--- src/rtl/axi_mm_reg_sink.sv ---
// AXI-MM sink: bank of RW control registers plus a read-only status window.
// Latency: writes land at the accept edge, read data returns RD_LAT cycles after accept.
// Backpressure: o_wait_rq is high while a read is in flight; writes never stall.
module axi_mm_reg_sink #(
    parameter int D_BITS  = 64,
    parameter int A_BITS  = 8,
    parameter int NUM_RW  = 4,
    parameter int NUM_RO  = 2,
    parameter int RO_BASE = 16,
    parameter int RD_LAT  = 2
) (
    input  logic                     i_clk,
    input  logic                     i_rst_n,
    input  logic [A_BITS-1:0]        i_addr,
    input  logic [D_BITS-1:0]        i_wr_dat,
    input  logic                     i_wr,
    input  logic                     i_rd,
    output logic [D_BITS-1:0]        o_rd_dat,
    output logic                     o_rd_dat_val,
    output logic                     o_wait_rq,
    output logic [NUM_RW*D_BITS-1:0] o_rw_regs,
    output logic [NUM_RW-1:0]        o_wr_pulse,
    input  logic [NUM_RO*D_BITS-1:0] i_ro_dat
);

    localparam int CW = (RD_LAT > 1) ? $clog2(RD_LAT) : 1;

    typedef enum logic {IDLE, BUSY} state_t;

    state_t            state, state_nxt;
    logic [CW-1:0]     cnt, cnt_nxt;
    logic              wr_acc, rd_acc;
    logic [D_BITS-1:0] rd_sample;
    logic [D_BITS-1:0] rw_q     [NUM_RW];
    logic [D_BITS-1:0] pipe_dat [RD_LAT];
    logic [RD_LAT-1:0] pipe_vld;

    assign o_wait_rq = (state == BUSY);
    assign wr_acc    = i_wr & ~o_wait_rq;
    assign rd_acc    = i_rd & ~o_wait_rq;

    always_ff @(posedge i_clk or negedge i_rst_n) begin
        if (!i_rst_n) begin
            state <= IDLE;
            cnt   <= '0;
        end else begin
            state <= state_nxt;
            cnt   <= cnt_nxt;
        end
    end

    // The counter reaches zero in exactly the cycle the last pipe stage is valid.
    always_comb begin
        state_nxt = state;
        cnt_nxt   = cnt;
        case (state)
            IDLE: begin
                if (rd_acc) begin
                    state_nxt = BUSY;
                    cnt_nxt   = CW'(RD_LAT - 1);
                end
            end
            BUSY: begin
                if (cnt == '0) state_nxt = IDLE;
                else           cnt_nxt   = cnt - 1'b1;
            end
            default: state_nxt = IDLE;
        endcase
    end

    always_ff @(posedge i_clk or negedge i_rst_n) begin
        if (!i_rst_n) begin
            for (int k = 0; k < NUM_RW; k++) rw_q[k] <= '0;
            o_wr_pulse <= '0;
        end else begin
            o_wr_pulse <= '0;
            for (int k = 0; k < NUM_RW; k++) begin
                if (wr_acc && (i_addr == A_BITS'(k))) begin
                    rw_q[k]       <= i_wr_dat;
                    o_wr_pulse[k] <= 1'b1;
                end
            end
        end
    end

    // Sampled from register state before this edge's write, giving read-before-write.
    always_comb begin
        rd_sample = '0;
        for (int k = 0; k < NUM_RW; k++)
            if (i_addr == A_BITS'(k)) rd_sample = rw_q[k];
        for (int j = 0; j < NUM_RO; j++)
            if (i_addr == A_BITS'(RO_BASE + j)) rd_sample = i_ro_dat[j*D_BITS +: D_BITS];
    end

    always_ff @(posedge i_clk or negedge i_rst_n) begin
        if (!i_rst_n) begin
            pipe_vld <= '0;
            for (int i = 0; i < RD_LAT; i++) pipe_dat[i] <= '0;
        end else begin
            pipe_vld[0] <= rd_acc;
            if (rd_acc) pipe_dat[0] <= rd_sample;
            // Stages only advance on valid so the output holds the last read value.
            for (int i = 1; i < RD_LAT; i++) begin
                pipe_vld[i] <= pipe_vld[i-1];
                if (pipe_vld[i-1]) pipe_dat[i] <= pipe_dat[i-1];
            end
        end
    end

    assign o_rd_dat     = pipe_dat[RD_LAT-1];
    assign o_rd_dat_val = pipe_vld[RD_LAT-1];

    for (genvar k = 0; k < NUM_RW; k++) begin : g_rw_out
        assign o_rw_regs[k*D_BITS +: D_BITS] = rw_q[k];
    end

endmodule

--- config.mk ---
export PLATFORM = ihp-sg13g2
export DESIGN_NAME = axi_mm_reg_sink
export DESIGN_NICKNAME = d
export VERILOG_FILES = /design/src/rtl/axi_mm_reg_sink.sv
export SDC_FILE = /design/constraint.sdc
export NUM_CORES = 1
export LEC_CHECK = 0
export BUFFER_PORTS_ARGS = -buffer_cell sg13g2_buf_1
export CAP_MARGIN = 5
export CORE_MARGIN = 25
export CORE_UTILIZATION = 55
export DETAILED_ROUTE_END_ITERATION = 8
export PLACE_DENSITY = 0.84
export SLEW_MARGIN = 40
export SYNTH_ARGS = -nofsm -noshare
export SYNTH_HDL_FRONTEND = slang
export SYNTH_SLANG_ARGS = --single-unit
--- constraint.sdc ---
create_clock -name i_clk -period 4.9 [get_ports i_clk]
set_clock_uncertainty 0.1 [all_clocks]
set_input_delay 0.98 -clock i_clk [delete_from_list [all_inputs] [get_ports i_clk]]
set_output_delay 0.98 -clock i_clk [all_outputs]
set_load 0.02 [all_outputs]
--- ihp-sg13g2_excerpts/config.mk ---
# Excerpt of ihp-sg13g2/config.mk
# The design's config.mk overrides what is set with ?=.
export DONT_USE_CELLS += \
sg13g2_lgcp_1 \
sg13g2_sighold \
sg13g2_slgcp_1 \
sg13g2_dfrbp_2
export IO_PLACER_V ?= Metal2
export IO_PLACER_H ?= Metal3
export CORE_MARGIN ?= 17.5
export PLACE_DENSITY ?= 0.65
export MIN_ROUTING_LAYER    ?= Metal2
export MAX_ROUTING_LAYER    ?= Metal5
--- ihp-sg13g2_excerpts/tech.lef ---
# Excerpt of ihp-sg13g2/lef/sg13g2_tech.lef
LAYER Metal1
  TYPE ROUTING ;
  DIRECTION HORIZONTAL ;
  PITCH 0.42 ;
  WIDTH 0.16 ;
END Metal1
LAYER Metal2
  TYPE ROUTING ;
  DIRECTION VERTICAL ;
  PITCH 0.48 ;
  WIDTH 0.20 ;
END Metal2
LAYER Metal3
  TYPE ROUTING ;
  DIRECTION HORIZONTAL ;
  PITCH 0.42 ;
  WIDTH 0.20 ;
END Metal3
LAYER Metal4
  TYPE ROUTING ;
  DIRECTION VERTICAL ;
  PITCH 0.48 ;
  WIDTH 0.20 ;
END Metal4
LAYER Metal5
  TYPE ROUTING ;
  DIRECTION HORIZONTAL ;
  PITCH 0.42 ;
  WIDTH 0.20 ;
END Metal5
# Excerpt of ihp-sg13g2/lef/sg13g2_stdcell.lef
SITE CoreSite
  CLASS CORE ;
  SIZE 0.48 BY 3.78 ;
END CoreSite
--- ihp-sg13g2_excerpts/setRC.tcl ---
# Excerpt of ihp-sg13g2/setRC.tcl
# Resistance in kohm and capacitance in pF, per um of wire. Final timing uses extracted values instead.
set_layer_rc -layer Metal2 -resistance 2.53519E-03 -capacitance 1.69121E-04
set_layer_rc -layer Metal3 -resistance 1.54329E-03 -capacitance 1.82832E-04
set_layer_rc -layer Metal4 -resistance 6.31424E-04 -capacitance 1.66454E-04
set_layer_rc -layer Metal5 -resistance 6.84051E-04 -capacitance 8.57431E-05
set_wire_rc -signal -resistance 2.07259E-03 -capacitance 1.73072E-04
set_wire_rc -clock -resistance 2.48603E-03 -capacitance 1.44812E-04
--- ihp-sg13g2_excerpts/cells.lib ---
/* Parts of the Liberty data used for synthesis and timing (excerpt, values as in the source).
   Cells: for some kinds of gate, the type with the most total area after synthesis of run 1. Some
   cells of the worst setup path after layout of run 1 are included. Some of that path's arcs have
   their delay table, in full. Other cells, attributes and tables are omitted. */
/* ihp-sg13g2/lib/sg13g2_stdcell_typ_1p20V_25C.lib */
library (sg13g2_stdcell_typ_1p20V_25C) {
  delay_model : table_lookup;
  capacitive_load_unit (1,pf);
  leakage_power_unit : "1pW";
  time_unit : "1ns";
  voltage_unit : "1V";
  input_threshold_pct_fall : 50;
  input_threshold_pct_rise : 50;
  nom_temperature : 25;
  nom_voltage : 1.2;
  output_threshold_pct_fall : 50;
  output_threshold_pct_rise : 50;
  slew_lower_threshold_pct_fall : 20;
  slew_lower_threshold_pct_rise : 20;
  slew_upper_threshold_pct_fall : 80;
  slew_upper_threshold_pct_rise : 80;
  operating_conditions (sg13g2_stdcell_typ_1p20V_25C) {
    process : 1;
    temperature : 25;
    voltage : 1.2;
  }
  lu_table_template (TIMING_DELAY_7x7ds1) {
    variable_1 : input_net_transition;
    variable_2 : total_output_net_capacitance;
  }
  cell (sg13g2_and3_2) {
    area : 12.7008;
    pin (X) {
      direction : "output";
      function : "(A*B*C)";
      timing () {
        related_pin : "C";
        timing_sense : positive_unate;
        timing_type : combinational;
        cell_rise (TIMING_DELAY_7x7ds1) {
          index_1 ("0.0186, 0.0966, 0.174, 0.3294, 0.6408, 1.263, 2.5074");
          index_2 ("0.001, 0.0468, 0.078, 0.1296, 0.216, 0.36, 0.6");
          values ( \
            "0.125011, 0.213921, 0.259106, 0.331764, 0.452431, 0.652379, 0.985949", \
            "0.155033, 0.24422, 0.289768, 0.362592, 0.483089, 0.683346, 1.01735", \
            "0.177916, 0.268346, 0.313975, 0.386821, 0.507461, 0.707623, 1.04194", \
            "0.214039, 0.307874, 0.353932, 0.426961, 0.547623, 0.747927, 1.08125", \
            "0.269278, 0.368721, 0.416187, 0.488563, 0.609242, 0.809538, 1.14272", \
            "0.345158, 0.458917, 0.507058, 0.581662, 0.701029, 0.901316, 1.23455", \
            "0.446099, 0.582405, 0.6359, 0.712721, 0.834024, 1.0353, 1.36764" \
          );
        }
      }
    }
    pin (A) {
      direction : "input";
      capacitance : 0.00255446;
    }
    pin (B) {
      direction : "input";
      capacitance : 0.00252396;
    }
    pin (C) {
      direction : "input";
      capacitance : 0.00252784;
    }
  }
  cell (sg13g2_buf_1) {
    area : 7.2576;
    cell_leakage_power : 110.317;
    pin (X) {
      direction : "output";
      function : "A";
      timing () {
        related_pin : "A";
        timing_sense : positive_unate;
        timing_type : combinational;
        cell_fall (TIMING_DELAY_7x7ds1) {
          index_1 ("0.0186, 0.0966, 0.174, 0.3294, 0.6408, 1.263, 2.5074");
          index_2 ("0.001, 0.0234, 0.039, 0.0648, 0.108, 0.18, 0.3");
          values ( \
            "0.0526983, 0.107891, 0.142774, 0.200168, 0.296146, 0.455843, 0.722237", \
            "0.0854813, 0.142136, 0.177085, 0.234525, 0.330515, 0.491617, 0.756459", \
            "0.105421, 0.163464, 0.198522, 0.256115, 0.352066, 0.511884, 0.778005", \
            "0.132725, 0.194589, 0.229552, 0.287209, 0.383192, 0.54323, 0.809102", \
            "0.16867, 0.237272, 0.27227, 0.32979, 0.425438, 0.585066, 0.851331", \
            "0.212305, 0.292907, 0.329177, 0.387075, 0.482603, 0.641712, 0.908017", \
            "0.262584, 0.362418, 0.402889, 0.463657, 0.559591, 0.719389, 0.985341" \
          );
        }
      }
    }
    pin (A) {
      direction : "input";
      capacitance : 0.00226339;
    }
  }
  cell (sg13g2_dfrbpq_1) {
    area : 48.9888;
    cell_leakage_power : 510.516;
    pin (Q) {
      direction : "output";
      function : "IQ";
    }
    pin (CLK) {
      direction : "input";
      capacitance : 0.00276968;
    }
    pin (D) {
      direction : "input";
      capacitance : 0.00141962;
    }
    pin (RESET_B) {
      direction : "input";
      capacitance : 0.00508666;
    }
    ff (IQ,IQN) {
      clear : "RESET_B'";
      clocked_on : "CLK";
      next_state : "D";
    }
  }
  cell (sg13g2_mux2_1) {
    area : 18.144;
    cell_leakage_power : 246.339;
    pin (X) {
      direction : "output";
      function : "(!S*A0)+(S*A1)";
    }
    pin (A0) {
      direction : "input";
      capacitance : 0.00278055;
    }
    pin (A1) {
      direction : "input";
      capacitance : 0.00288461;
    }
    pin (S) {
      direction : "input";
      capacitance : 0.00505031;
    }
  }
  cell (sg13g2_nor3_2) {
    area : 16.3296;
    pin (Y) {
      direction : "output";
      function : "!(A+B+C)";
      timing () {
        related_pin : "C";
        timing_sense : negative_unate;
        timing_type : combinational;
        cell_rise (TIMING_DELAY_7x7ds1) {
          index_1 ("0.0186, 0.0966, 0.174, 0.3294, 0.6408, 1.263, 2.5074");
          index_2 ("0.001, 0.0468, 0.078, 0.1296, 0.216, 0.36, 0.6");
          values ( \
            "0.0462979, 0.253526, 0.390759, 0.617562, 0.997037, 1.62928, 2.68308", \
            "0.0695274, 0.282839, 0.420789, 0.648393, 1.02916, 1.66096, 2.71514", \
            "0.0837911, 0.313448, 0.451341, 0.678827, 1.05892, 1.69223, 2.74592", \
            "0.103388, 0.372808, 0.514885, 0.74282, 1.1224, 1.75539, 2.80949", \
            "0.131708, 0.469908, 0.631673, 0.872589, 1.25616, 1.88833, 2.94145", \
            "0.171893, 0.606864, 0.806901, 1.08925, 1.50625, 2.1514, 3.20189", \
            "0.229713, 0.794729, 1.05377, 1.40776, 1.91268, 2.63493, 3.73142" \
          );
        }
      }
    }
    pin (A) {
      direction : "input";
      capacitance : 0.00575969;
    }
    pin (B) {
      direction : "input";
      capacitance : 0.0057518;
    }
    pin (C) {
      direction : "input";
      capacitance : 0.00557185;
    }
  }
}
-- Word level (Yosys, flattened, before mapping)
Cells that the tools add are included.
- flip-flop bits (word level): 392
- latch bits: 0
- memory bits (read-only): 0
- memories kept: 0
- output and inout port bits: 326
- bits in writable memories: 0
- logic and storage cells: 41
- $mul: 0
- mux-type cells: 16
- $add $sub $neg: 1
- $lt $le $gt $ge: 0
- shift operators: 0
- divide/modulo/power cells: 0
- bitwise logic cells: 3
- reduce and logical (&&, ||, !) cells: 5
- eq/ne operators: 6
- operators by type and width (operator ; count):
    64-bit 2-to-1 mux ; 6
    8-bit by 2-bit equality test with 1-bit output, second input constant ; 2
    8-bit by 5-bit equality test with 1-bit output, second input constant ; 2
    8-bit by 1-bit equality test with 1-bit output, second input constant ; 1
    8-bit zero test ; 1
    1-bit 2-to-1 mux ; 8
    1-bit logical AND ; 4
    1-bit case mux with 2 select lines ; 2
    1-bit AND ; 2
    2-bit inequality test, second input constant ; 1
    1-bit NOT ; 1
    1-bit subtractor, second input constant ; 1

-- Depth between registers and ports, before layout
Gate-level depths: netlist of run 1.
- word-level depth: 7
- gate-level depth with buffers: 9

-- Worst setup path after synthesis of run 1
No wires, ideal clock.
- kind: input-to-reg
- start point: input i_addr[4]
- end point: register rw_q, in the netlist o_rw_regs[195]
- arrival: 2.004 ns
- path buffers: 4
- cell stages on the path: 8
- library setup time: 0.122 ns
- required time: 4.678 ns
- setup slack: 2.674 ns
- path through: buf_4 or4_1 buf_2 nor3_2 and3_2 buf_8 buf_8 mux2_1
- cells in the longest elaborated chain, start to end: 2
- RTL lines (element ; RTL line ; text):
    start: declaration ; 14 ; input logic [A_BITS-1:0] i_addr,
    8-bit by 2-bit equality test with 1-bit output ; 78 ; if (wr_acc && (i_addr == A_BITS'(k))) begin
    1-bit logical AND ; 78 ;
    end signal: indexed assignment ; 79 ; rw_q[k] <= i_wr_dat;
    end: declaration ; 34 ; logic [D_BITS-1:0] rw_q [NUM_RW];
No other way between the ends.
A chain may end at the register's enable or synchronous reset.

-- Worst setup path after layout of run 1
- start point: input i_addr[4]
- end point: register rw_q, in the netlist o_rw_regs[232]
Same word-level chain as after synthesis.

-- Use of the excerpt's cells after synthesis of run 1
- cells by type (cell ; count ; area of all instances (um^2)):
    dfrbpq_1 ; 392 ; 19203.6
    mux2_1 ; 432 ; 7838.2
    buf_1 ; 136 ; 987.0
    nor3_2 ; 3 ; 49.0
    and3_2 ; 1 ; 12.7
    types not in the excerpt (23) ; 476 ; 4929.1
    total ; 1440 ; 33019.7

-- Slew, load and delay along the final worst setup path of run 1
With extracted wires. A load is pins plus wire; the timer also models wire resistance, so a delay can differ from the table's value at that load.
- kind: input-to-reg
- arrival at the input port: 0.9800 ns
- arcs (cell ; arc ; edges ; input wire delay (ns) ; input slew (ns) ; fanout ; load capacitance (pF) ; arc delay (ns)):
    buf_1 ; A to X ; fall to fall ; 0.0001 ; 0.0002 ; 4 ; 0.0344 ; 0.1237
    or4_1 ; B to X ; fall to fall ; 0.0012 ; 0.1117 ; 7 ; 0.0353 ; 0.3302
    nor3_2 ; C to Y ; fall to rise ; 0.0005 ; 0.1388 ; 7 ; 0.0394 ; 0.2632
    and3_2 ; C to X ; rise to rise ; 0.0003 ; 0.2802 ; 5 ; 0.0444 ; 0.2897
    buf_1 ; A to X ; rise to rise ; 0.0002 ; 0.1192 ; 8 ; 0.0650 ; 0.2706
    buf_1 ; A to X ; rise to rise ; 0.0020 ; 0.2687 ; 7 ; 0.0471 ; 0.2554
    buf_1 ; A to X ; rise to rise ; 0.0014 ; 0.1972 ; 8 ; 0.0656 ; 0.2921
    mux2_1 ; S to X ; rise to fall ; 0.0020 ; 0.2709 ; 1 ; 0.0040 ; 0.2210
- arrival: 3.0339 ns
- required time: 5.0143 ns
- setup slack: 1.9804 ns

==> flow_metrics.env, run 1 <==
export IMPL_path_clk_slew_ps=30
export IMPL_dp_hpwl_um=73000
export IMPL_period_minus_slack_ps=2920
export IMPL_synth_xor_area_share_pct=0
export IMPL_worst_ep_required_time_ps=5010
export IMPL_initial_core_util_pct=55.9
export IMPL_crit_path_start="i_addr[4]"
export IMPL_die_area_sq_mm=0.0870
export IMPL_synth_avg_cell_area_sq_um=22.9
export IMPL_synthesis_nets=1644
export IMPL_synth_cells=1440
export IMPL_hold_buffers=0
export IMPL_avgViaCountPerCell=6.82
export IMPL_avgRoutedWirePerCell_um=43.7
export IMPL_cts_setup_buffers=0
export IMPL_vias=14081
export IMPL_wl_um=90100
export IMPL_register_area_sq_mm=0.0192
export IMPL_synth_simple_area_share_pct=6.90
export IMPL_cts_made_buffers=58
export IMPL_rr_worst_depth=6
export IMPL_ys_types=28
export IMPL_cts_max_level=3
export IMPL_final_nets=2264
export IMPL_final_common_cell="buf_1"
export IMPL_setup_worst_path_start_class="input pin"
export IMPL_synthMuxAreaShare_pct=23.7
export IMPL_postLayoutCoreUtil_pct=67.0
export IMPL_die_h_um=295
export IMPL_gp_congestion=0.608
export IMPL_synth_compound_area_share_pct=6.17
export IMPL_drtPass1Iterations=5
export IMPL_crit_type="in2reg"
export IMPL_fp_coreArea_sq_mm=0.0591
export IMPL_drv_slew=0
export IMPL_endpoint_kind="register"
export IMPL_fin_crit_sh_pct=59.6
export IMPL_antenna_cells=0
export IMPL_cp_slowest_cell="or4_1"
export IMPL_max_freq_ghz=0.343
export IMPL_syn_area_sq_mm=0.0330
export IMPL_drc=0
export IMPL_ys_ff_latch=392
export IMPL_rsz0062_at_grt="no"
export IMPL_max_clock_path_buffers=3
export IMPL_dr_first_iter_drc_count=932
export IMPL_crit_end="o_rw_regs[232]"
export IMPL_final_antenna_net_count=0
export IMPL_cp_common_cell="buf_1"
export IMPL_synth_comb_area_leader="multiplexers"
export IMPL_cp_max_fo=8
export IMPL_reg2reg_from="o_wait_rq"
export IMPL_multiInputGateArea_sq_mm=0.0122
export IMPL_fillers=2545
export IMPL_grtUsageTotal_pct=13.0
export IMPL_synthToLayoutAreaGrowth_pct=19.9
export IMPL_cts_tree="done"
export IMPL_grt_start_max_net_pins=9
export IMPL_rows=64
export IMPL_hp_class="reg2reg"
export IMPL_io_pins=530
export IMPL_reg2reg_to="pipe_dat[91]"
export IMPL_clock_sinks=392
export IMPL_cap_violations=0
export IMPL_worstSkewPairLatency_ps=340
export IMPL_antenna_found_initial=0
export IMPL_status="complete, no violations"
export IMPL_synth_seq_area_share_pct=58.2
export IMPL_reg2reg_setup_slack_ps=2780
export IMPL_p_per_area_mw_per_mm2=215
export IMPL_cts_resized=0
export IMPL_final_cell_mix="733 x buf_1, 432 x mux2_1, 392 x dfrbpq_1"
export IMPL_critPathArrivalTime_ps=3030
export IMPL_tapCellCount=0
export IMPL_grt_pass1_vias=14615
export IMPL_gr_total_overflow=0
export IMPL_cts_root_buf="buf_8"
export IMPL_fin_setup_tns_ps=0
export IMPL_port_buffers=529
export IMPL_vdd_drop_max_v=0.00333
export IMPL_setup_viol=0
export IMPL_p_leak_nw=1520
export IMPL_worstMarginPinSlew_ps=771
export IMPL_synth_warnings=1
export IMPL_relSlewSlack_pct=69.3
export IMPL_grt_pass1_wl_um=126000
export IMPL_drive_gt1_share_pct=3.44
export IMPL_max_stage_delay_ps=330
export IMPL_drv_fanout=0
export IMPL_crit_chain="buf_1 -> or4_1 -> nor3_2 -> and3_2 -> buf_1 -> buf_1 -> buf_1 -> mux2_1"
export IMPL_fp_dieW_um=295
export IMPL_hold_viol_final=0
## cell type report
cell class | instances | area share [%]
Inverter | 27 | 0.371
Multi-Input combinational cell | 846 | 30.7
Sequential cell | 392 | 48.5
Clock buffer | 65 | 6.95
Timing Repair Buffer | 735 | 13.5
## per-layer routing
metal	global-route usage, %	wire, um	part of all wire [%]
Metal2	31.8	45600	51
Metal3	21.1	41600	46
Metal4	0.179	2800	3.1
Metal5	0.0478	145	0.16
## cells in the mapped netlist
cell	n	share of area [%]
nor4_1	12	0.40
nand2b_1	35	0.96
dfrbpq_1	392	58
nor2_1	9	0.20
nand4_1	1	0.033
buf_8	7	0.50
a22oi_1	64	2.1
and3_2	1	0.038
a221oi_1	31	1.4
nor3_1	2	0.055
buf_2	19	0.52
buf_4	13	0.57
mux2_1	432	24
or3_1	2	0.077
and2_1	1	0.027
and3_1	49	1.9
buf_1	136	3.0
a21oi_1	41	1.1
or4_1	1	0.044
nand2_1	43	0.95
nand3_1	28	0.77
o21ai_1	52	1.4
a21o_1	4	0.15
or2_1	8	0.22
nor3_2	3	0.15
inv_1	27	0.45
and4_1	22	0.97
nor2b_1	5	0.14
## worst max-delay path: cells and delay by family
family / cells / cell delay [ps]
buffers and inverters: 4 / 940
and+or+nand+nor: 3 / 880
muxes: 1 / 220
## sequential cells by signal, indices dropped and copies added, names as in the netlist
register    count
pipe_vld        2
o_rd_dat       64
o_wr_pulse      4
pipe_dat       64
o_wait_rq       1
cnt             1
o_rw_regs     256
## power breakdown
part	switching [W]	internal, W
Combinational	0.000510	0.000359
Clock	0.000935	0.00178
Sequential	0.000151	0.00477
## cell families (layout without fill, tap and decap cells)
logic type      Yosys count  after routing
compound gates          192            192
buf+inv                 202            827
flops                   392            392
mux                     432            432
simple gates            222            222
## worst min-delay path by stage
| stage | from | to | slack [ps] | depth (start not counted) |
|---|---|---|---|---|
| after CTS | o_wait_rq | cnt | 190 | 1 |
| after detailed placement | o_wait_rq | cnt | 190 | 1 |
| final | o_wait_rq | cnt | 190 | 1 |
| after floorplan | pipe_vld[0] | pipe_vld[1] | 90 | 0 |
| after global placement | o_wait_rq | cnt | 180 | 1 |
| after global routing | pipe_dat[95] | pipe_dat[95] | 210 | 2 |
## through the flow
stage	power (W)	cell area (sq um)	instances	setup WS (ps)	hold slack, ps
3_5_place_dp	0.00581	36800	2000	1680	185
2_1_floorplan	0.00543	33000	1440	2670	91.1
4_1_cts	0.00850	39600	2065	2020	193
6_report	0.00851	39600	2065	1980	190
3_3_place_gp	0.00578	36800	2000	1750	176
5_1_grt	0.00869	39600	2065	1840	210
Note: power is estimated with default switching activity, not from simulation.
==> run 2, diff against run 1 <==
--- a/config.mk
+++ b/config.mk
@@ -8,9 +8,9 @@
 export BUFFER_PORTS_ARGS = -buffer_cell sg13g2_buf_1
 export CAP_MARGIN = 5
 export CORE_MARGIN = 25
-export CORE_UTILIZATION = 55
+export CORE_UTILIZATION = 48
 export DETAILED_ROUTE_END_ITERATION = 8
-export PLACE_DENSITY = 0.84
+export PLACE_DENSITY = 0.78
 export SLEW_MARGIN = 40
 export SYNTH_ARGS = -nofsm -noshare
 export SYNTH_HDL_FRONTEND = slang
==> constraint.sdc (replaced) <==
create_clock -name i_clk -period 2.5 [get_ports i_clk]
set_clock_uncertainty 0.1 [all_clocks]
set_input_delay 0.5 -clock i_clk [delete_from_list [all_inputs] [get_ports i_clk]]
set_output_delay 0.5 -clock i_clk [all_outputs]
set_load 0.02 [all_outputs]
==> run 2 against run 1 <==
Worst setup slack got worse by 1400 ps; core utilization fell by 8.5 points; via count rose by 1.2%; cell area rose by 0.85%; non-clock buffer count rose by 27; global-route usage fell by 0.91 points; sequential share of layout area fell by 0.41 points; critical path type unchanged; critical endpoint is now o_rw_regs[63]; highest routed layer unchanged.
==> flow_metrics.env, run 2 (synthesized netlist as in run 1, its figures left out) <==
export IMPL_status="complete, no violations"
export IMPL_dp_cells=2027
export IMPL_period_minus_slack_ps=1880
export IMPL_final_cell_mix="726 x buf_1, 432 x mux2_1, 392 x dfrbpq_1"
export IMPL_placed_area_sq_mm=0.0372
export IMPL_fp_dieW_um=312
export IMPL_drc=0
export IMPL_crit_type="in2reg"
export IMPL_synthToLayoutAreaGrowth_pct=20.9
export IMPL_vdd_drop_max_v=0.00537
export IMPL_clock_sinks=392
export IMPL_dp_hpwl_um=75900
export IMPL_dr_first_iter_drc_count=997
export IMPL_max_stage_delay_ps=320
export IMPL_reg2reg_to="pipe_dat[116]"
export IMPL_final_common_cell="buf_1"
export IMPL_fin_crit_sh_pct=75.4
export IMPL_wl_um=93700
export IMPL_antenna_cells=0
export IMPL_setup_viol=0
export IMPL_worst_ep_required_time_ps=2630
export IMPL_antenna_found_initial=0
export IMPL_worstSkewPairLatency_ps=350
export IMPL_max_freq_ghz=0.531
export IMPL_tapCellCount=0
export IMPL_rsz0062_at_grt="no"
export IMPL_endpoint_kind="register"
export IMPL_cts_root_buf="buf_8"
export IMPL_avgRoutedWirePerCell_um=44.8
export IMPL_die_h_um=312
export IMPL_max_clock_path_buffers=3
export IMPL_final_antenna_net_count=0
export IMPL_worstMarginPinSlew_ps=580
export IMPL_io_pins=530
export IMPL_cts_max_level=3
export IMPL_cts_setup_buffers=0
export IMPL_p_total_w=0.0167
export IMPL_cts_made_buffers=58
export IMPL_vias=14252
export IMPL_grt_pass1_wl_um=131000
export IMPL_drive_gt1_share_pct=5.02
export IMPL_crit_chain="buf_1 -> or4_1 -> nand2b_1 -> nor3_2 -> buf_8 -> buf_1 -> mux2_1"
export IMPL_hold_viol_final=0
export IMPL_path_clk_slew_ps=30
export IMPL_reg2reg_from="o_wait_rq"
export IMPL_rows=69
export IMPL_grtUsageTotal_pct=12.1
export IMPL_rr_worst_depth=7
export IMPL_grt_pass1_vias=14877
export IMPL_dp_slack_ps=267
export IMPL_whs_path_depth=2
export IMPL_fin_area_sq_mm=0.0399
export IMPL_fin_ws_ps=616
export IMPL_avgViaCountPerCell=6.81
export IMPL_initial_core_util_pct=48.4
export IMPL_relSlewSlack_pct=76.9
export IMPL_cts_tree="done"
export IMPL_drv_fanout=0
export IMPL_grt_start_max_net_pins=9
export IMPL_cp_slowest_cell="or4_1"
export IMPL_reg2reg_setup_slack_ps=820
export IMPL_cp_common_cell="buf_1"
export IMPL_cts_resized=0
export IMPL_final_nets=2291
export IMPL_crit_buf_inv=3
export IMPL_critPathArrivalTime_ps=2020
export IMPL_p_per_area_mw_per_mm2=419
export IMPL_min_to="pipe_dat[75]"
export IMPL_drtPass1Iterations=4
export IMPL_die_area_sq_mm=0.0975
export IMPL_setup_worst_path_start_class="input pin"
export IMPL_largest_reg_flops=256
export IMPL_gr_total_overflow=0
export IMPL_hp_class="reg2reg"
export IMPL_fin_cells=2092
export IMPL_hold_buffers=0
export IMPL_cp_top_family="simple AND/OR/NAND/NOR gates"
export IMPL_drv_slew=0
export IMPL_fillers=3349
export IMPL_cap_violations=0
export IMPL_gp_congestion=0.634
export IMPL_p_leak_nw=2050
export IMPL_port_buffers=529
export IMPL_hp_start="pipe_dat[75]"
export IMPL_fp_coreArea_sq_mm=0.0682
export IMPL_cp_max_fo=8
export IMPL_fin_setup_tns_ps=0
## run 2: layout make-up
type                            count  area, sq um  area share, %
Multi-Input combinational cell    846        12200           30.4
Inverter                           27          147          0.368
Sequential cell                   392        19200           48.1
Clock buffer                       65         2750           6.89
Timing Repair Buffer              762         5680           14.2
## run 2: per-layer routing
| layer | up-vias | track usage (%) | routed length (um) |
|---|---|---|---|
| Metal5 | - | 0 | 9 |
| Metal4 | 2 | 0.327 | 2920 |
| Metal3 | 408 | 20.3 | 44400 |
| Metal2 | 7055 | 28.6 | 46400 |
| Metal1 | 6787 | - | - |
## run 2: how the worst max path moves through the flow
| stage | cells past startpoint | slack (ps) | end | startpoint |
|---|---|---|---|---|
| after floorplan | 8 | 750 | o_rw_regs[195] | i_addr[4] |
| after global placement | 7 | 330 | o_rw_regs[20] | i_addr[4] |
| after detailed placement | 7 | 270 | o_rw_regs[20] | i_addr[4] |
| after CTS | 7 | 630 | o_rw_regs[63] | i_addr[4] |
| after global routing | 7 | 560 | o_rw_regs[20] | i_addr[4] |
| final | 7 | 620 | o_rw_regs[63] | i_addr[4] |
## run 2: worst register-to-register path: cells and delay by family (launching register included)
family	cells	stage delay [ps]
buffers and inverters	3	700
AOI/OAI and AO/OA	2	220
and+or+nand+nor	2	300
DFF	1	200
## run 2: power breakdown
part	switching (W)	internal (W)
registers	0.000292	0.00935
logic	0.00102	0.000722
clock network	0.00187	0.00349
## run 2: metrics by stage
stage	utilization (%)	hold WS, ps
after CTS	58.5	194
after detailed placement	54.5	188
after floorplan	-	91.1
after global placement	54.5	185
final	58.5	198
after global routing	58.5	215
==> run 3, diff against run 2 <==
==> constraint.sdc (replaced) <==
create_clock -name i_clk -period 1.67 [get_ports i_clk]
set_clock_uncertainty 0.1 [all_clocks]
set_input_delay 0.334 -clock i_clk [delete_from_list [all_inputs] [get_ports i_clk]]
set_output_delay 0.334 -clock i_clk [all_outputs]
set_load 0.02 [all_outputs]
==> run 3 against run 2 <==
Die area did not move; core utilization rose by 2.0 points; critical path depth stayed put; via count up 1.7%; hold slack worse by 110 ps; clock power rose by 49%; power grew 50%; cell area up 3.4%; wire length grew 0.49%; sequential power increased by 49%; register-to-register slack worse by 560 ps.
==> flow_metrics.env, run 3 (synthesized netlist as in run 1, its figures left out) <==
export IMPL_status="complete, no violations"
export IMPL_hp_class="in2reg"
export IMPL_drc=0
export IMPL_worstMarginPinSlew_ps=328
export IMPL_drive_gt1_share_pct=9.77
export IMPL_dp_hpwl_um=76800
export IMPL_metal3_usage_pct=20.7
export IMPL_io_pins=530
export IMPL_vdd_drop_max_v=0.0160
export IMPL_final_antenna_net_count=0
export IMPL_wl_um=94200
export IMPL_crit_chain="buf_1 -> or4_1 -> nor4_2 -> buf_2 -> buf_2 -> a22oi_1 -> o21ai_1"
export IMPL_placed_area_sq_mm=0.0386
export IMPL_cp_common_cell="buf_2"
export IMPL_max_stage_delay_ps=340
export IMPL_fin_area_sq_mm=0.0413
export IMPL_hold_viol_final=0
export IMPL_critPathArrivalTime_ps=1590
export IMPL_gp_congestion=0.628
export IMPL_grt_use_metal2_pct=28.6
export IMPL_max_freq_ghz=0.674
export IMPL_path_clk_slew_ps=30
export IMPL_max_clock_path_buffers=3
export IMPL_rsz0062_at_grt="no"
export IMPL_metal4_usage_pct=0.270
export IMPL_relSlewSlack_pct=86.9
export IMPL_grt_pass1_wl_um=132000
export IMPL_cts_made_buffers=58
export IMPL_vias=14496
export IMPL_largest_reg_flops=256
export IMPL_period_minus_slack_ps=1480
export IMPL_cts_root_buf="buf_8"
export IMPL_cts_tree="done"
export IMPL_cp_top_family="simple AND/OR/NAND/NOR gates"
export IMPL_hold_ws_ps=88.7
export IMPL_cp_max_fo=8
export IMPL_drtPass1Iterations=5
export IMPL_gr_total_overflow=0
export IMPL_grt_pass1_vias=15002
export IMPL_antenna_found_initial=0
export IMPL_endpoint_kind="register"
export IMPL_fin_crit_sh_pct=88.8
export IMPL_grt_start_max_net_pins=9
export IMPL_crit_type="in2reg"
export IMPL_setup_viol=0
export IMPL_reg2reg_from="o_wait_rq"
export IMPL_drv_slew=0
export IMPL_antenna_cells=0
export IMPL_rows=69
export IMPL_final_nets=2349
export IMPL_p_per_area_mw_per_mm2=608
export IMPL_crit_path_start="i_addr[4]"
export IMPL_die_area_sq_mm=0.0975
export IMPL_fp_coreArea_sq_mm=0.0682
export IMPL_drv_fanout=0
export IMPL_worst_ep_required_time_ps=1770
export IMPL_die_h_um=312
export IMPL_setup_worst_path_start_class="input pin"
export IMPL_fp_dieW_um=312
export IMPL_initial_core_util_pct=48.4
export IMPL_cts_setup_buffers=0
export IMPL_final_common_cell="buf_1"
export IMPL_clock_sinks=392
export IMPL_avgRoutedWirePerCell_um=43.8
export IMPL_p_leak_nw=2010
export IMPL_cp_slowest_cell="or4_1"
export IMPL_synthToLayoutAreaGrowth_pct=25.1
export IMPL_worstSkewPairLatency_ps=350
export IMPL_cap_violations=0
export IMPL_final_cell_mix="680 x buf_1, 432 x mux2_1, 392 x dfrbpq_1"
export IMPL_grtUsageTotal_pct=12.2
export IMPL_cts_max_level=3
export IMPL_hp_start="i_rd"
export IMPL_avgViaCountPerCell=6.74
export IMPL_grt_busiest_layer="Metal2"
export IMPL_dr_first_iter_drc_count=1053
export IMPL_crit_buf_inv=3
export IMPL_port_buffers=529
export IMPL_tapCellCount=0
==> run 3: changes by cell type in the layout (fill, tap and decap cells not counted) <==
cell,previous run,this run
buf_4,4,31
buf_1,726,680
buf_16,56,58
buf_2,28,66
buf_8,13,50
nor4_1,12,11
nor4_2,0,1
==> run 3: power breakdown <==
group	internal (W)	total, W	switching [W]
Combinational	0.00118	0.00272	0.00154
Clock	0.00523	0.00797	0.00274
Sequential	0.0140	0.0144	0.000435
Total	0.0204	0.0251	0.00472
==> run 3: worst paths after layout <==
path / cells past startpoint / endpoint / slack, ps
max: 7 / pipe_dat[78] / 190
min: 3 / cnt / 90
max reg2reg: 6 / pipe_dat[78] / 260
min reg2reg: 2 / pipe_dat[70] / 200
max in group asynchronous: 5 / o_rw_regs[139] / 550
min in group asynchronous: 2 / pipe_dat[103] / 320
==> run 3: worst reg2reg max path: cells and delay by family, from the launching register on <==
| family | cells | stage delay (ps) |
|---|---|---|
| AO/OA/AOI/OAI | 2 | 160 |
| buffers and inverters | 2 | 380 |
| flip-flops | 1 | 200 |
| AND/OR/NAND/NOR | 2 | 410 |
==> run 3: layout make-up <==
cell class / count / area (sq um)
Fill cell: 3228 / 26900
Sequential cell: 392 / 19200
Multi-Input combinational cell: 846 / 12200
Timing Repair Buffer: 820 / 7040
Clock buffer: 65 / 2750
Inverter: 27 / 147
==> run 3: through the flow <==
step,setup slack [ps],util [%],power (W),instances,setup TNS (ps)
floorplan,89.7,-,0.0159,1440,0
global placement,-270,56.5,0.0171,2084,-11580
detailed placement,-332,56.5,0.0172,2085,-20520
CTS,7.76,60.5,0.0251,2150,0
global route,77.3,60.6,0.0257,2150,0
finish,187,60.6,0.0251,2150,0
==> run 3: timing repair <==
action | in CTS | in global routing
endpoints found under the setup margin | 0 | 5
gates resized for setup | 0 | 1
hold buffers | 0 | 0
endpoints found under the hold margin | 0 | 0
==> run 3: layer usage <==
layer,wire [um],vias up
Metal5,40,-
Metal2,45800,7106
Metal1,-,6918
Metal4,3630,2
Metal3,44700,470
